--- src/rtl/rim_loader.sv ---
// RIM paper-tape loader: leader hunt, 12-bit word assembly, RAM writes one cycle after the low byte.
// No backpressure: every strobed byte is consumed or dropped. RIM_LOADER_AUTOSTART_EN adds startPC/startPulse.
module rim_loader #(
    parameter int unsigned LEADER_MIN     = 8,
    parameter logic [23:0] TIMEOUT_CYCLES = 24'd12000000
) (
    input  logic        clk,
    input  logic        reset,
    input  logic        arm,
    input  logic [7:0]  rxData,
    input  logic        rxValid,
    output logic [11:0] ramAddr,
    output logic [11:0] ramData,
    output logic        ramWe,
    output logic        loading,
    output logic        done,
    output logic        err,
    output logic [11:0] wordCount
`ifdef RIM_LOADER_AUTOSTART_EN
    ,
    output logic [11:0] startPC,
    output logic        startPulse
`endif
);

    localparam int LCW = $clog2(LEADER_MIN + 1);
    localparam logic [LCW-1:0] LMIN = LCW'(LEADER_MIN);

    typedef enum logic [2:0] {
        S_IDLE,
        S_LEADER,
        S_HI,
        S_LO,
        S_DONE,
        S_ERR
    } state_t;

    state_t         state_q;
    logic [LCW-1:0] leader_cnt_q;
    logic           is_addr_q;
    logic [5:0]     hi6_q;
    logic [11:0]    cur_addr_q;
    logic           addr_valid_q;
    logic [23:0]    tmr_q;
    logic [11:0]    ram_addr_q;
    logic [11:0]    ram_data_q;
    logic           ram_we_q;
    logic           loading_q;
    logic           done_q;
    logic           err_q;
    logic [11:0]    word_cnt_q;

    logic        is_leader_byte;
    logic        timed_out;
    logic [11:0] word;

    always_comb begin
        is_leader_byte = (rxData == 8'o200);
        timed_out      = (tmr_q >= TIMEOUT_CYCLES - 24'd1);
        word           = {hi6_q, rxData[5:0]};
    end

    always_ff @(posedge clk or posedge reset) begin
        if (reset) begin
            state_q      <= S_IDLE;
            leader_cnt_q <= '0;
            is_addr_q    <= 1'b0;
            hi6_q        <= '0;
            cur_addr_q   <= '0;
            addr_valid_q <= 1'b0;
            tmr_q        <= '0;
            ram_addr_q   <= '0;
            ram_data_q   <= '0;
            ram_we_q     <= 1'b0;
            loading_q    <= 1'b0;
            done_q       <= 1'b0;
            err_q        <= 1'b0;
            word_cnt_q   <= '0;
        end else begin
            ram_we_q <= 1'b0;
            if (arm) begin
                // A byte strobed together with arm is deliberately dropped.
                state_q      <= S_LEADER;
                leader_cnt_q <= '0;
                word_cnt_q   <= '0;
                addr_valid_q <= 1'b0;
                done_q       <= 1'b0;
                err_q        <= 1'b0;
                loading_q    <= 1'b1;
                tmr_q        <= '0;
            end else begin
                case (state_q)
                    S_LEADER: begin
                        if (rxValid) begin
                            if (is_leader_byte) begin
                                if (leader_cnt_q < LMIN) leader_cnt_q <= leader_cnt_q + LCW'(1);
                            end else if (leader_cnt_q < LMIN) begin
                                leader_cnt_q <= '0;
                            end else if (rxData[7]) begin
                                state_q   <= S_ERR;
                                err_q     <= 1'b1;
                                loading_q <= 1'b0;
                            end else begin
                                // Leader is long enough: this byte is the first frame's high half.
                                is_addr_q <= rxData[6];
                                hi6_q     <= rxData[5:0];
                                tmr_q     <= '0;
                                state_q   <= S_LO;
                            end
                        end
                    end
                    S_HI: begin
                        if (rxValid) begin
                            tmr_q <= '0;
                            if (is_leader_byte) begin
                                state_q   <= S_DONE;
                                done_q    <= 1'b1;
                                loading_q <= 1'b0;
                            end else if (rxData[7]) begin
                                state_q   <= S_ERR;
                                err_q     <= 1'b1;
                                loading_q <= 1'b0;
                            end else begin
                                is_addr_q <= rxData[6];
                                hi6_q     <= rxData[5:0];
                                state_q   <= S_LO;
                            end
                        end else if (timed_out) begin
                            state_q   <= S_ERR;
                            err_q     <= 1'b1;
                            loading_q <= 1'b0;
                        end else begin
                            tmr_q <= tmr_q + 24'd1;
                        end
                    end
                    S_LO: begin
                        if (rxValid) begin
                            tmr_q <= '0;
                            if (rxData[7:6] != 2'b00 || (!is_addr_q && !addr_valid_q)) begin
                                state_q   <= S_ERR;
                                err_q     <= 1'b1;
                                loading_q <= 1'b0;
                            end else if (is_addr_q) begin
                                cur_addr_q   <= word;
                                addr_valid_q <= 1'b1;
                                state_q      <= S_HI;
                            end else begin
                                ram_addr_q <= cur_addr_q;
                                ram_data_q <= word;
                                ram_we_q   <= 1'b1;
                                cur_addr_q <= cur_addr_q + 12'd1;
                                if (word_cnt_q != 12'o7777) word_cnt_q <= word_cnt_q + 12'd1;
                                state_q    <= S_HI;
                            end
                        end else if (timed_out) begin
                            state_q   <= S_ERR;
                            err_q     <= 1'b1;
                            loading_q <= 1'b0;
                        end else begin
                            tmr_q <= tmr_q + 24'd1;
                        end
                    end
                    default: ;
                endcase
            end
        end
    end

    assign ramAddr   = ram_addr_q;
    assign ramData   = ram_data_q;
    assign ramWe     = ram_we_q;
    assign loading   = loading_q;
    assign done      = done_q;
    assign err       = err_q;
    assign wordCount = word_cnt_q;

`ifdef RIM_LOADER_AUTOSTART_EN
    logic [11:0] start_pc_q;
    logic        start_pulse_q;

    always_ff @(posedge clk or posedge reset) begin
        if (reset) begin
            start_pc_q    <= '0;
            start_pulse_q <= 1'b0;
        end else begin
            start_pulse_q <= !arm && rxValid && state_q == S_HI && is_leader_byte && addr_valid_q;
            // First address frame of the load is the one seen while no address is yet valid.
            if (!arm && rxValid && state_q == S_LO && rxData[7:6] == 2'b00 && is_addr_q && !addr_valid_q)
                start_pc_q <= word;
        end
    end

    assign startPC    = start_pc_q;
    assign startPulse = start_pulse_q;
`endif

endmodule
--- config.mk ---
export PLATFORM = asap7
export DESIGN_NAME = rim_loader
export DESIGN_NICKNAME = d
export VERILOG_FILES = /design/src/rtl/rim_loader.sv
export SDC_FILE = /design/constraint.sdc
export NUM_CORES = 1
export LEC_CHECK = 0
export CAP_MARGIN = 20
export CORE_UTILIZATION = 65
export CORNER = TC
export CTS_BUF_LIST = BUFx2_ASAP7_75t_R
export DETAILED_ROUTE_END_ITERATION = 10
export DONT_BUFFER_PORTS = 1
export GPL_ROUTABILITY_DRIVEN = 0
export PLACE_DENSITY_LB_ADDON = 0.12
export SLEW_MARGIN = 5
export SYNTH_ARGS = -nofsm -noshare
export SYNTH_HDL_FRONTEND = slang
export SYNTH_SLANG_ARGS = --single-unit
--- constraint.sdc ---
# times in ps, capacitances in fF
create_clock -name clk -period 800 [get_ports clk]
set_input_delay 40 -clock clk [delete_from_list [all_inputs] [get_ports clk]]
set_output_delay 40 -clock clk [all_outputs]
set_load 2 [all_outputs]
After elaboration in Yosys (flattened, before gate mapping)
Index checks and enable logic that the tools add are counted.

Register bits: 91. Input bits: 12. Output and inout port bits: 40. Word-level logic and storage cells: 152.

Add/sub/neg operators: 4. $lt $le $gt $ge: 2. Equal/unequal tests: 19. Mux-type cells: 82. Bitwise logic cells: 3. Reduce and logical (&&, ||, !) cells: 28.

Operator list (count): $mux 24 (7); $mux 12 (7); $pmux 24 s2 (1); $mux 1 (40); $mux 6 (6); $mux 3 (10); $add 12x1->12 const B (2); $add 24x1->24 const B (1); $ge 24x24->1 const B (1); $mux 4 (6); $reduce_bool 2->1 (10); $reduce_and 5->1 (3); $ne 2x2->1 const B (7); $ne 12x12->1 const B (1); $ne 3x3->1 const B (4); $ne 4x4->1 const B (3); $pmux 6 s2 (1); $reduce_and 4->1 (3); $reduce_and 6->1 (2); $pmux 3 s3 (1); $eq 8x8->1 const B (1); $reduce_and 7->1 (1); $eq 3x2->1 const B (2); $pmux 1 s3 (2); 12 further kinds (16).

Logic depth before layout (Yosys ltp)
Gate-level depths: netlist of run 1.

Word-level depth: 7. Depth in mapped cells: 10. Mapped depth without buffers: 7.

Worst setup path before layout of run 1
Ideal clock, no wire load.

Kind: flip-flop to flip-flop. Start: register tmr_q[3]. End: register tmr_q[19]. Library setup time: 28.1 ps. Arrival: 316.2 ps. Required time: 771.9 ps. Setup slack: 455.7 ps. Cell stages (with the launch flop): 7. Buffers on the path: 0. Clock period less this slack: 344.3 ps. Cells stage by stage: DFFASRHQNx1 > OR5x1 > OR4x1 > OR4x1 > AO21x2 > OA211x2 > OAI21x1.

Cells in the longest elaborated chain, start to end: 5. Elaborated cells between the ends (all ways): 8. Classes of those cells: add/sub: 1; order compare: 1; eq/ne: 1; mux: 4; reduce/logical: 1.

RTL lines: start: declaration (RTL line 44) `logic [23:0] tmr_q;`; start signal: assignment (RTL line 133) `tmr_q <= tmr_q + 24'd1;`; start signal: assignment (RTL line 160) `tmr_q <= tmr_q + 24'd1;`; $add 24x1->24 (RTL line 133, 160); $mux 24 (RTL line 128, 155); $mux 24 (RTL line 113) `if (rxValid) begin`; $pmux 24 s2 (RTL line 92) `case (state_q)`; $mux 24 (RTL line 81) `if (arm) begin`.

Parallel ways exist; a longest one is shown, timed or not. The select of a mux whose other input is x is not followed. A chain may end at the register's enable or synchronous reset.

Worst setup path in the final report of run 1
Start: register is_addr_q. End: register ram_data_q[10] (netlist: ramData[10]).

Cells in the longest elaborated chain, start to end: 5. Elaborated cells between the ends (all ways): 6. Classes of those cells: bitwise: 2; reduce/logical: 4.

RTL lines: start: declaration (RTL line 40) `logic is_addr_q;`; start signal: assignment (RTL line 105) `is_addr_q <= rxData[6];`; start signal: assignment (RTL line 124) `is_addr_q <= rxData[6];`; $logic_not 1->1 (RTL line 139) `if (rxData[7:6] != 2'b00 || (!is_addr_q && !addr_valid_q)) begin`; $logic_and 1x1->1 (RTL line 139); $logic_or 1x1->1 (RTL line 139); $not 1->1 (no source line); $reduce_and 5->1 (no source line) *; end signal: assignment (RTL line 149) `ram_data_q <= word;`; end: declaration (RTL line 46) `logic [11:0] ram_data_q;`.

Every way passes the cells marked *; elsewhere a longest branch is shown, timed or not.

==> flow_metrics.env, run 1 <==
export IMPL_routed_wl_um=1500
export IMPL_arrival_ps=541
export IMPL_wl_per_cell_um=2.01
export IMPL_grt_max_degree=43
export IMPL_crit_top_cell="NAND2x1"
export IMPL_synthAdderAreaFrac_pct=0
export IMPL_skew_ps=7.00
export IMPL_cp_start_kind="flop"
export IMPL_pin_count=52
export IMPL_postRouteAntennaNets=0
export IMPL_m3_length_um=741
export IMPL_hold_path_class="input port to flop"
export IMPL_worst_slew_pin_slew_ps=150
export IMPL_vias=5704
export IMPL_dieArea_um2=163
export IMPL_cts_root_buf="BUFx2"
export IMPL_drive_above_1_share_pct=21.7
export IMPL_nNetsFinal=671
export IMPL_die_width_um=12.8
export IMPL_finalSetupViolations=0
export IMPL_cp_startpoint="is_addr_q"
export IMPL_max_slew_margin_pct=53.1
export IMPL_power_switching_mw=0.0678
export IMPL_cts_max_level=3
export IMPL_synth_comb_area_leader="simple AND/OR/NAND/NOR gates"
export IMPL_diodes=0
export IMPL_synth_xor_area_share_pct=1.14
export IMPL_clk_pin_slew_ps=45
export IMPL_fmax_ghz=2.05
export IMPL_rsz0062_at_grt="false"
export IMPL_syn_avg_cell_area_um2=0.138
export IMPL_whs_path_depth=2
export IMPL_path_cells="BUFx3 -> AOI21x1 -> AND4x1 -> AND2x2 -> NAND2x1 -> INVx1 -> NAND2x1 -> OA21x2"
export IMPL_finalWorstSetupSlack_ps=313
export IMPL_cp_required_ps=854
export IMPL_fin_setup_tns_ps=0
export IMPL_power_density_nw_per_um2=2130
export IMPL_synthesis_area_um2=75.5
export IMPL_insertion_delay_ps=69
export IMPL_yosysWarnings=1
export IMPL_worstHoldStart="rxValid"
export IMPL_slew_viol_final=0
export IMPL_status="finished, final reports clean"
export IMPL_grt_pass1_wl_um=2420
export IMPL_worstSetupPathType="flop to flop"
export IMPL_m4_wirelength_um=226
export IMPL_cts_tree="built"
export IMPL_cts_buffers=9
export IMPL_final_cell_mix="DFFASRHQNx1 (91), TIEHIx1 (91), INVx1 (85)"
export IMPL_layout_min_cycle_time_ps=487
export IMPL_start_util_pct=66.8
export IMPL_rows=39
export IMPL_crit_reg2reg_launch="is_addr_q"
export IMPL_swShare_pct=37.8
export IMPL_gr_total_overflow=0
export IMPL_power_internal_mw=0.112
export IMPL_synth_cell_types=37
export IMPL_drt_iter0_drc=183
export IMPL_reg2regPathDepth=8
export IMPL_path_max_fanout=42
export IMPL_leakage_nw=59.6
export IMPL_comb_power_share_pct=15.6
export IMPL_grt_usage_pct=11.2
export IMPL_clock_path_buffers=2
export IMPL_yosys_area_share_simple_pct=22.9
export IMPL_first_global_vias=5094
export IMPL_dp_hpwl_um=1030
export IMPL_ys_ff_latch=91
export IMPL_finalHoldViolCount=0
export IMPL_die_h_um=12.8
export IMPL_end_kind="flop"
export IMPL_max_cap_viol_count=0
export IMPL_place_ws_ps=331
export IMPL_min_period_over_period_pct=60.9
export IMPL_stdcell_count=742
export IMPL_fp_coreArea_um2=113
export IMPL_dp_cells=691
export IMPL_slowest_delay_ps=91
export IMPL_portBuffers=0
export IMPL_p_seq_share_pct=49.2
export IMPL_clkPwrFrac_pct=35.2
export IMPL_drc=0
export IMPL_cp_slowest_cell="NAND2x1"
export IMPL_syn_inst=549
export IMPL_drt_m2_wl_um=484
export IMPL_synth_compound_area_share_pct=22.3
export IMPL_viasPerCell=7.69
export IMPL_seq_area_frac_synth_pct=45.7
export IMPL_syn_to_final_growth_pct=11.7
export IMPL_ir_drop_uv=1040
export IMPL_numClockSinks=91
export IMPL_cts_setup_buffers=0
export IMPL_firstDrtPassIters=4
==> metrics by stage <==
step | hold slack [ps] | power, mW | utilization (%) | instance area [um2]
3_5_place_dp | 36.3 | 0.116 | 71.1 | 80.4
5_1_grt | 0.132 | 0.186 | 74.6 | 84.4
4_1_cts | 0.498 | 0.179 | 74.3 | 84.1
6_report | 4.53 | 0.179 | 74.6 | 84.4
3_3_place_gp | 36.4 | 0.114 | 70.4 | 79.7
2_1_floorplan | 50.7 | 0.113 | - | 79.5
==> metal layers <==
metal / up-vias / share of wire (%) / global-route usage, %
M3: 534 / 50 / 22.6
M1: 2039 / - / -
M6: 0 / 0 / 0
M5: 0 / 2.8 / 2.88
M7: - / 0 / 0
M4: 55 / 15 / 3.23
M2: 3076 / 32 / 26.4
==> flip-flops by register name, summed over array words and instances (netlist names), 3 cells and up <==
signal	count
tmr_q	24
cur_addr_q	12
ramAddr	12
ramData	12
wordCount	12
hi6_q	6
leader_cnt_q	4
state_q	3
==> what timing repair did <==
action,CTS,global route
hold buffers,31,4
gates resized for setup,0,0
endpoints found under the hold margin,60,9
==> critical path, delay by kind of cell (launching register included) <==
kind / cells / cell delay, ps
flip-flops: 1 / 63
buffers and inverters: 2 / 138
AO/OA/AOI/OAI: 2 / 44
AND/OR/NAND/NOR: 4 / 214
==> synthesized netlist by cell type, drive strengths merged <==
cell | n | area [um2]
INV | 86 | 3.76
BUF | 29 | 2.22
AO221 | 4 | 0.583
OR5 | 13 | 1.53
AND4 | 9 | 0.919
OR2 | 5 | 0.437
OA211 | 9 | 1.05
TIEHI | 1 | 0.0437
OR4 | 28 | 2.86
OA21 | 54 | 5.51
AND2 | 14 | 1.22
NAND3 | 1 | 0.160
OA31 | 1 | 0.219
DFFASRHQN | 91 | 34.5
XNOR2 | 5 | 0.860
NAND2 | 31 | 2.77
OR3 | 25 | 2.19
OA22 | 1 | 0.146
AO21 | 43 | 3.78
AOI22 | 1 | 0.146
AND5 | 3 | 0.350
AO22 | 1 | 0.131
AOI21 | 15 | 1.75
AOI211 | 6 | 1.05
AO32 | 11 | 1.28
NOR3 | 4 | 0.642
AND3 | 23 | 2.03
OAI21 | 8 | 0.933
OAI22 | 2 | 0.292
NOR2 | 25 | 2.19
==> path summary, 6_finish.rpt <==
| path | to | slack [ps] |
|---|---|---|
| hold / removal | cur_addr_q[3] | 5 |
| setup reg to reg | ramData[10] | 313 |
| min in group asynchronous | ramAddr[5] | 20 |
| setup / recovery | ramData[10] | 313 |
| hold reg to reg | err | 55 |
| max in group asynchronous | tmr_q[18] | 721 |
==> cell type report <==
| type | instances | area [um2] |
|---|---|---|
| multi-input combinational | 342 | 35.0 |
| tie | 91 | 3.98 |
| clock buffer | 10 | 0.729 |
| fill | 552 | 28.8 |
| tap | 78 | 2.27 |
| sequential | 91 | 34.5 |
| timing repair buffer | 38 | 3.40 |
| clock inverter | 6 | 0.714 |
| inverter | 86 | 3.79 |
==> power groups by stage <==
stage / Sequential [mW] / Combinational (mW) / Clock, mW
floorplan: 0.0912 / 0.0221 / 0
global placement: 0.0915 / 0.0225 / 0
detailed placement: 0.0914 / 0.0241 / 0
CTS: 0.0882 / 0.0274 / 0.0638
global route: 0.0884 / 0.0296 / 0.0678
finish: 0.0882 / 0.0280 / 0.0633
==> kinds of logic after synthesis <==
family,after synthesis
flip-flops,91
AO/OA/AOI/OAI,156
XOR/XNOR,5
other,1
buffers and inverters,115
AND/OR/NAND/NOR,181
Power figures use the tool's default switching activity.
==> run 2, diff against run 1 <==
--- a/config.mk
+++ b/config.mk
@@ -5,6 +5,7 @@
 export SDC_FILE = /design/constraint.sdc
 export NUM_CORES = 1
 export LEC_CHECK = 0
+export ABC_AREA = 1
 export CAP_MARGIN = 20
 export CORE_UTILIZATION = 65
 export CORNER = TC
==> constraint.sdc (replaced) <==
# times in ps, capacitances in fF
create_clock -name clk -period 470 [get_ports clk]
set_input_delay 23.5 -clock clk [delete_from_list [all_inputs] [get_ports clk]]
set_output_delay 23.5 -clock clk [all_outputs]
set_load 2 [all_outputs]
==> flow_metrics.env, run 2 <==
export IMPL_drc=0
export IMPL_worstSetupPathType="flop to flop"
export IMPL_cp_start_kind="flop"
export IMPL_seq_area_frac_synth_pct=39.8
export IMPL_viasPerCell=7.05
export IMPL_ys_async_sr_fraction_pct=100
export IMPL_synth_area_top_cells="DFFASRHQNx1 (40%), NOR2x1 (7.8%), NAND2x1 (6.4%)"
export IMPL_p_total_mw=0.318
export IMPL_post_synth_top_area_fraction_pct=39.8
export IMPL_layout_min_cycle_time_ps=425
export IMPL_grt_usage_pct=11.3
export IMPL_cts_root_buf="BUFx2"
export IMPL_hold_ws_ps=8.08
export IMPL_nFillCells=660
export IMPL_swShare_pct=40.8
export IMPL_regArea_um2=34.5
export IMPL_top_register="tmr_q"
export IMPL_final_common_cell="INVx1"
export IMPL_dp_hpwl_um=1120
export IMPL_synth_cell_types=38
export IMPL_synthesis_area_um2=86.8
export IMPL_crit_reg2reg_launch="is_addr_q"
export IMPL_diodes=0
export IMPL_max_slew_margin_pct=38.3
export IMPL_crit_end="err"
export IMPL_numClockSinks=91
export IMPL_crit_top_cell="OA21x2"
export IMPL_nNetsFinal=796
export IMPL_worst_slew_pin_slew_ps=198
export IMPL_synth_area_leader_cell="DFFASRHQNx1"
export IMPL_clk_pin_slew_ps=47
export IMPL_end_kind="flop"
export IMPL_largest_reg_flops=24
export IMPL_status="finished, final reports clean"
export IMPL_cp_required_ps=522
export IMPL_synth_main_ff_cell="DFFASRHQNx1"
export IMPL_p_seq_share_pct=46.0
export IMPL_synth_xor_area_share_pct=2.03
export IMPL_stdcell_count=873
export IMPL_finalHoldViolCount=0
export IMPL_hold_path_class="input port to flop"
export IMPL_path_depth=7
export IMPL_path_cells="INVx2 -> OA21x2 -> AND3x2 -> INVx1 -> OA21x2 -> AO21x1 -> OAI21x1"
export IMPL_slew_viol_final=0
export IMPL_comb_power_share_pct=20.0
export IMPL_worstHoldStart="rxValid"
export IMPL_min_period_over_period_pct=90.5
export IMPL_crit_buf_inv=2
export IMPL_final_cell_area_um2=95.4
export IMPL_cts_buffers=9
export IMPL_syn_to_final_growth_pct=9.90
export IMPL_insertion_delay_ps=71
export IMPL_leakage_nw=69.0
export IMPL_fmax_ghz=2.35
export IMPL_syn_avg_cell_area_um2=0.132
export IMPL_slowest_delay_ps=81
export IMPL_placed_area_um2=90.5
export IMPL_die_width_um=13.6
export IMPL_skew_ps=7.85
export IMPL_synth_compound_area_share_pct=21.0
export IMPL_cts_max_level=3
export IMPL_dp_cells=807
export IMPL_power_density_nw_per_um2=3330
export IMPL_clock_path_buffers=2
export IMPL_drt_iter0_drc=112
export IMPL_finalWorstSetupSlack_ps=44.8
export IMPL_grt_max_degree=63
export IMPL_synthAdderAreaFrac_pct=0
export IMPL_rsz0062_at_grt="false"
export IMPL_synth_most_common_cell="INVx1"
export IMPL_arrival_ps=477
export IMPL_postRouteAntennaNets=0
export IMPL_rows=42
export IMPL_drive_above_1_share_pct=21.7
export IMPL_grt_pass1_wl_um=2680
export IMPL_portBuffers=0
export IMPL_r2r_end="err"
export IMPL_ys_ff_latch=91
export IMPL_synthTopCellsByCount="INVx1 (94), DFFASRHQNx1 (91), NOR2x1 (77)"
export IMPL_place_ws_ps=64.8
export IMPL_cp_top_family="buffers and inverters"
export IMPL_cp_startpoint="is_addr_q"
export IMPL_syn_inst=658
export IMPL_die_h_um=13.6
export IMPL_start_util_pct=66.5
export IMPL_cts_tree="built"
export IMPL_fin_setup_tns_ps=0
export IMPL_wl_per_cell_um=1.86
export IMPL_pin_count=52
export IMPL_power_internal_mw=0.188
export IMPL_clkPwrFrac_pct=34.0
export IMPL_vias=6155
export IMPL_first_global_vias=5631
export IMPL_multi_input_area_um2=44.0
export IMPL_synth_comb_area_leader="simple AND/OR/NAND/NOR gates"
export IMPL_r2r_slack_ps=45
export IMPL_fp_coreArea_um2=130
export IMPL_post_cts_resized=0
export IMPL_final_cell_mix="INVx1 (93), DFFASRHQNx1 (91), TIEHIx1 (91)"
export IMPL_cp_slowest_cell="INVx1"
export IMPL_dieArea_um2=184
export IMPL_firstDrtPassIters=4
export IMPL_path_max_fanout=33
export IMPL_max_cap_viol_count=0
export IMPL_routed_wl_um=1630
export IMPL_power_switching_mw=0.130
export IMPL_ir_drop_uv=1530
export IMPL_finalSetupViolations=0
export IMPL_reg2regPathDepth=7
export IMPL_post_route_util_pct=73.1
export IMPL_yosys_area_share_simple_pct=27.7
export IMPL_gr_total_overflow=0
export IMPL_yosysWarnings=1
-- run 2: cell count changes after synthesis, sizes merged, moves of 12 or more --
cell | before | now
NAND2 | 31 | 74
OR3 | 25 | 4
AOI21 | 15 | 27
AO21 | 43 | 68
NAND3 | 1 | 17
OA21 | 54 | 27
AND3 | 23 | 36
INV | 86 | 111
NOR2 | 25 | 85
OR5 | 13 | 0
OAI21 | 8 | 40
OR4 | 28 | 1
-- run 2: power groups by stage --
stage | logic (mW) | clock network (mW) | registers (mW)
final | 0.0636 | 0.108 | 0.146
after global routing | 0.0670 | 0.116 | 0.146
after CTS | 0.0620 | 0.108 | 0.146
after detailed placement | 0.0520 | 0 | 0.152
after global placement | 0.0512 | 0 | 0.152
after floorplan | 0.0530 | 0 | 0.151
-- run 2: cell families after synthesis --
kind of cell / Yosys count
other cells: 1
flops: 91
xor+xnor: 11
buf+inv: 140
simple gates: 242
compound gates: 173
-- run 2: layer usage --
metal,vias up,track usage [%],wire [um],share of wire (%)
M1,2255,-,-,-
M7,-,0,0,0
M2,3413,25.9,554,34
M5,0,3.02,47,2.9
M3,441,23.2,833,51
M4,46,3.29,192,12
M6,0,0,0,0
-- run 2: worst reg2reg max path, stage delays in order, from the launching register on --
cell and delay [ps]:
DFFASRHQNx1 73, INVx2 41, OA21x2 40, AND3x2 81
INVx1 91, OA21x2 46, AO21x1 26, OAI21x1 9
-- run 2: what timing repair did --
item / in CTS / in global routing
hold buffers: 44 / 6
setup buffers: 0 / 0
endpoints found under the hold margin: 110 / 7
-- run 2: how the worst min path moves through the flow --
| stage | to | slack [ps] | cells past startpoint |
|---|---|---|---|
| 6_report | tmr_q[11] | 8 | 4 |
| 4_1_cts | is_addr_q | 0.1 | 4 |
| 2_1_floorplan | cur_addr_q[0] | 32 | 2 |
| 3_5_place_dp | wordCount[5] | 21 | 1 |
| 5_1_grt | leader_cnt_q[1] | 3 | 4 |
| 3_3_place_gp | wordCount[7] | 21 | 1 |
-- run 2: area by class of cell --
type                    count  share of cell area (%)
multi-input cells         426                    46.2
flip-flops and latches     91                    36.2
inverters                 111                    5.46
repair buffers             54                    4.19
tie cells                  91                    4.17
well taps                  84                    2.57
clock buffers               9                   0.688
clock inverters             7                   0.566
==> run 3, diff against run 2 <==
--- a/config.mk
+++ b/config.mk
@@ -13,7 +13,7 @@
 export DETAILED_ROUTE_END_ITERATION = 10
 export DONT_BUFFER_PORTS = 1
 export GPL_ROUTABILITY_DRIVEN = 0
-export PLACE_DENSITY_LB_ADDON = 0.12
+export PLACE_DENSITY = 0.84
 export SLEW_MARGIN = 5
 export SYNTH_ARGS = -nofsm -noshare
 export SYNTH_HDL_FRONTEND = slang
==> constraint.sdc (replaced) <==
# times in ps, capacitances in fF
create_clock -name clk -period 480 [get_ports clk]
set_input_delay 24 -clock clk [delete_from_list [all_inputs] [get_ports clk]]
set_output_delay 24 -clock clk [all_outputs]
set_load 2 [all_outputs]
==> flow_metrics.env, run 3 (synthesized netlist as in run 2, its figures left out) <==
export IMPL_place_ws_ps=69.7
export IMPL_routed_top_layer="M5"
export IMPL_worst_slew_pin_slew_ps=167
export IMPL_cts_setup_buffers=0
export IMPL_fp_coreArea_um2=130
export IMPL_grt_pass1_wl_um=2610
export IMPL_m3_length_um=825
export IMPL_hold_ws_ps=5.22
export IMPL_dieArea_um2=184
export IMPL_cp_start_kind="flop"
export IMPL_pin_count=52
export IMPL_max_cap_viol_count=0
export IMPL_layout_min_cycle_time_ps=425
export IMPL_skew_ps=7.39
export IMPL_path_max_fanout=33
export IMPL_numClockSinks=91
export IMPL_m4_wirelength_um=209
export IMPL_arrival_ps=475
export IMPL_slew_viol_final=0
export IMPL_viasPerCell=6.89
export IMPL_power_switching_mw=0.118
export IMPL_syn_to_final_growth_pct=9.31
export IMPL_cp_required_ps=530
export IMPL_nNetsFinal=790
export IMPL_cts_max_level=3
export IMPL_fin_setup_tns_ps=0
export IMPL_drc=0
export IMPL_power_internal_mw=0.185
export IMPL_final_common_cell="INVx1"
export IMPL_whs_path_depth=4
export IMPL_dp_cells=807
export IMPL_clk_pin_slew_ps=41
export IMPL_clock_path_buffers=2
export IMPL_crit_reg2reg_launch="is_addr_q"
export IMPL_leakage_nw=68.5
export IMPL_diodes=0
export IMPL_first_global_vias=5604
export IMPL_routed_wl_um=1610
export IMPL_p_total_mw=0.304
export IMPL_finalSetupViolations=0
export IMPL_dp_hpwl_um=1100
export IMPL_drt_iter0_drc=97
export IMPL_min_period_over_period_pct=88.5
export IMPL_p_seq_share_pct=47.2
export IMPL_worstSetupPathType="flop to flop"
export IMPL_post_cts_resized=0
export IMPL_ir_drop_uv=1720
export IMPL_status="finished, final reports clean"
export IMPL_rows=42
export IMPL_rsz0062_at_grt="false"
export IMPL_final_cell_mix="INVx1 (93), DFFASRHQNx1 (91), TIEHIx1 (91)"
export IMPL_grt_max_degree=39
export IMPL_cts_buffers=9
export IMPL_postRouteAntennaNets=0
export IMPL_firstDrtPassIters=4
export IMPL_end_kind="flop"
export IMPL_portBuffers=0
export IMPL_insertion_delay_ps=69
export IMPL_top_register="tmr_q"
export IMPL_finalHoldViolCount=0
export IMPL_cts_tree="built"
export IMPL_stdcell_count=867
export IMPL_swShare_pct=38.9
export IMPL_cts_root_buf="BUFx2"
export IMPL_largest_reg_flops=24
export IMPL_die_width_um=13.6
export IMPL_r2r_end="err"
export IMPL_wl_per_cell_um=1.86
export IMPL_drt_m2_wl_um=537
export IMPL_worstHoldStart="rxData[3]"
export IMPL_die_h_um=13.6
export IMPL_hold_path_class="input port to flop"
export IMPL_start_util_pct=66.5
export IMPL_grt_usage_pct=11.1
export IMPL_power_density_nw_per_um2=3200
export IMPL_drive_above_1_share_pct=21.1
export IMPL_fmax_ghz=2.36
export IMPL_gr_total_overflow=0
export IMPL_vias=5970
export IMPL_finalWorstSetupSlack_ps=55.4
export IMPL_comb_power_share_pct=20.1
export IMPL_reg2regPathDepth=7
export IMPL_r2r_slack_ps=55
export IMPL_max_slew_margin_pct=47.9
export IMPL_clkPwrFrac_pct=32.7
export IMPL_min_to="ramData[3]"
[run 3: cell count changes in the layout (fill, tap and decap cells not counted), sizes merged]
cell,delta
INV,-3
BUF,-3
[run 3: cell type report]
class                      count  area (um2)
fill                         663        35.6
clock inverter                 4       0.248
inverter                     111        5.21
clock buffer                  12       0.875
sequential                    91        34.5
timing repair buffer          48        3.56
tap                           84        2.45
tie                           91        3.98
multi-input combinational    426        44.0
[run 3: worst max-delay path by stage]
stage	from	to	slack [ps]	depth (start not counted)
2_1_floorplan	state_q[2]	hi6_q[3]	185	9
3_3_place_gp	is_addr_q	err	81	7
3_5_place_dp	is_addr_q	err	70	7
4_1_cts	is_addr_q	err	64	7
5_1_grt	is_addr_q	err	44	7
6_report	is_addr_q	err	55	7
[run 3: critical path, stage by stage (launching register included)]
cell and delay [ps]:
DFFASRHQNx1 74, INVx2 42, OA21x2 39, AND3x2 80, INVx1 81, OA21x2 45
AO21x1 26, OAI21x1 8
[run 3: timing repair]
action / 4_1_cts / 5_1_grt
hold endpoints to repair: 100 / 6
hold buffers: 40 / 4
setup endpoints to repair: 0 / 0
[run 3: metrics by stage]
step	cell area, um2	utilization (%)
after CTS	94.6	72.5
after global placement	90.5	69.4
after detailed placement	90.5	69.4
after global routing	94.8	72.7
final	94.8	72.7
after floorplan	90.7	-
[run 3: metal layers]
metal / track usage, % / vias up
M1: - / 2243
M2: 25.1 / 3274
M3: 23.3 / 411
M4: 3.36 / 42
M5: 2.31 / 0
M6: 0 / 0
M7: 0 / -
[run 3: power groups by stage]
stage	registers (mW)	clock network [mW]	logic, mW
after floorplan	0.148	0	0.0519
after global placement	0.148	0	0.0502
after detailed placement	0.148	0	0.0511
after CTS	0.143	0.101	0.0600
after global routing	0.143	0.109	0.0644
final	0.143	0.0994	0.0610
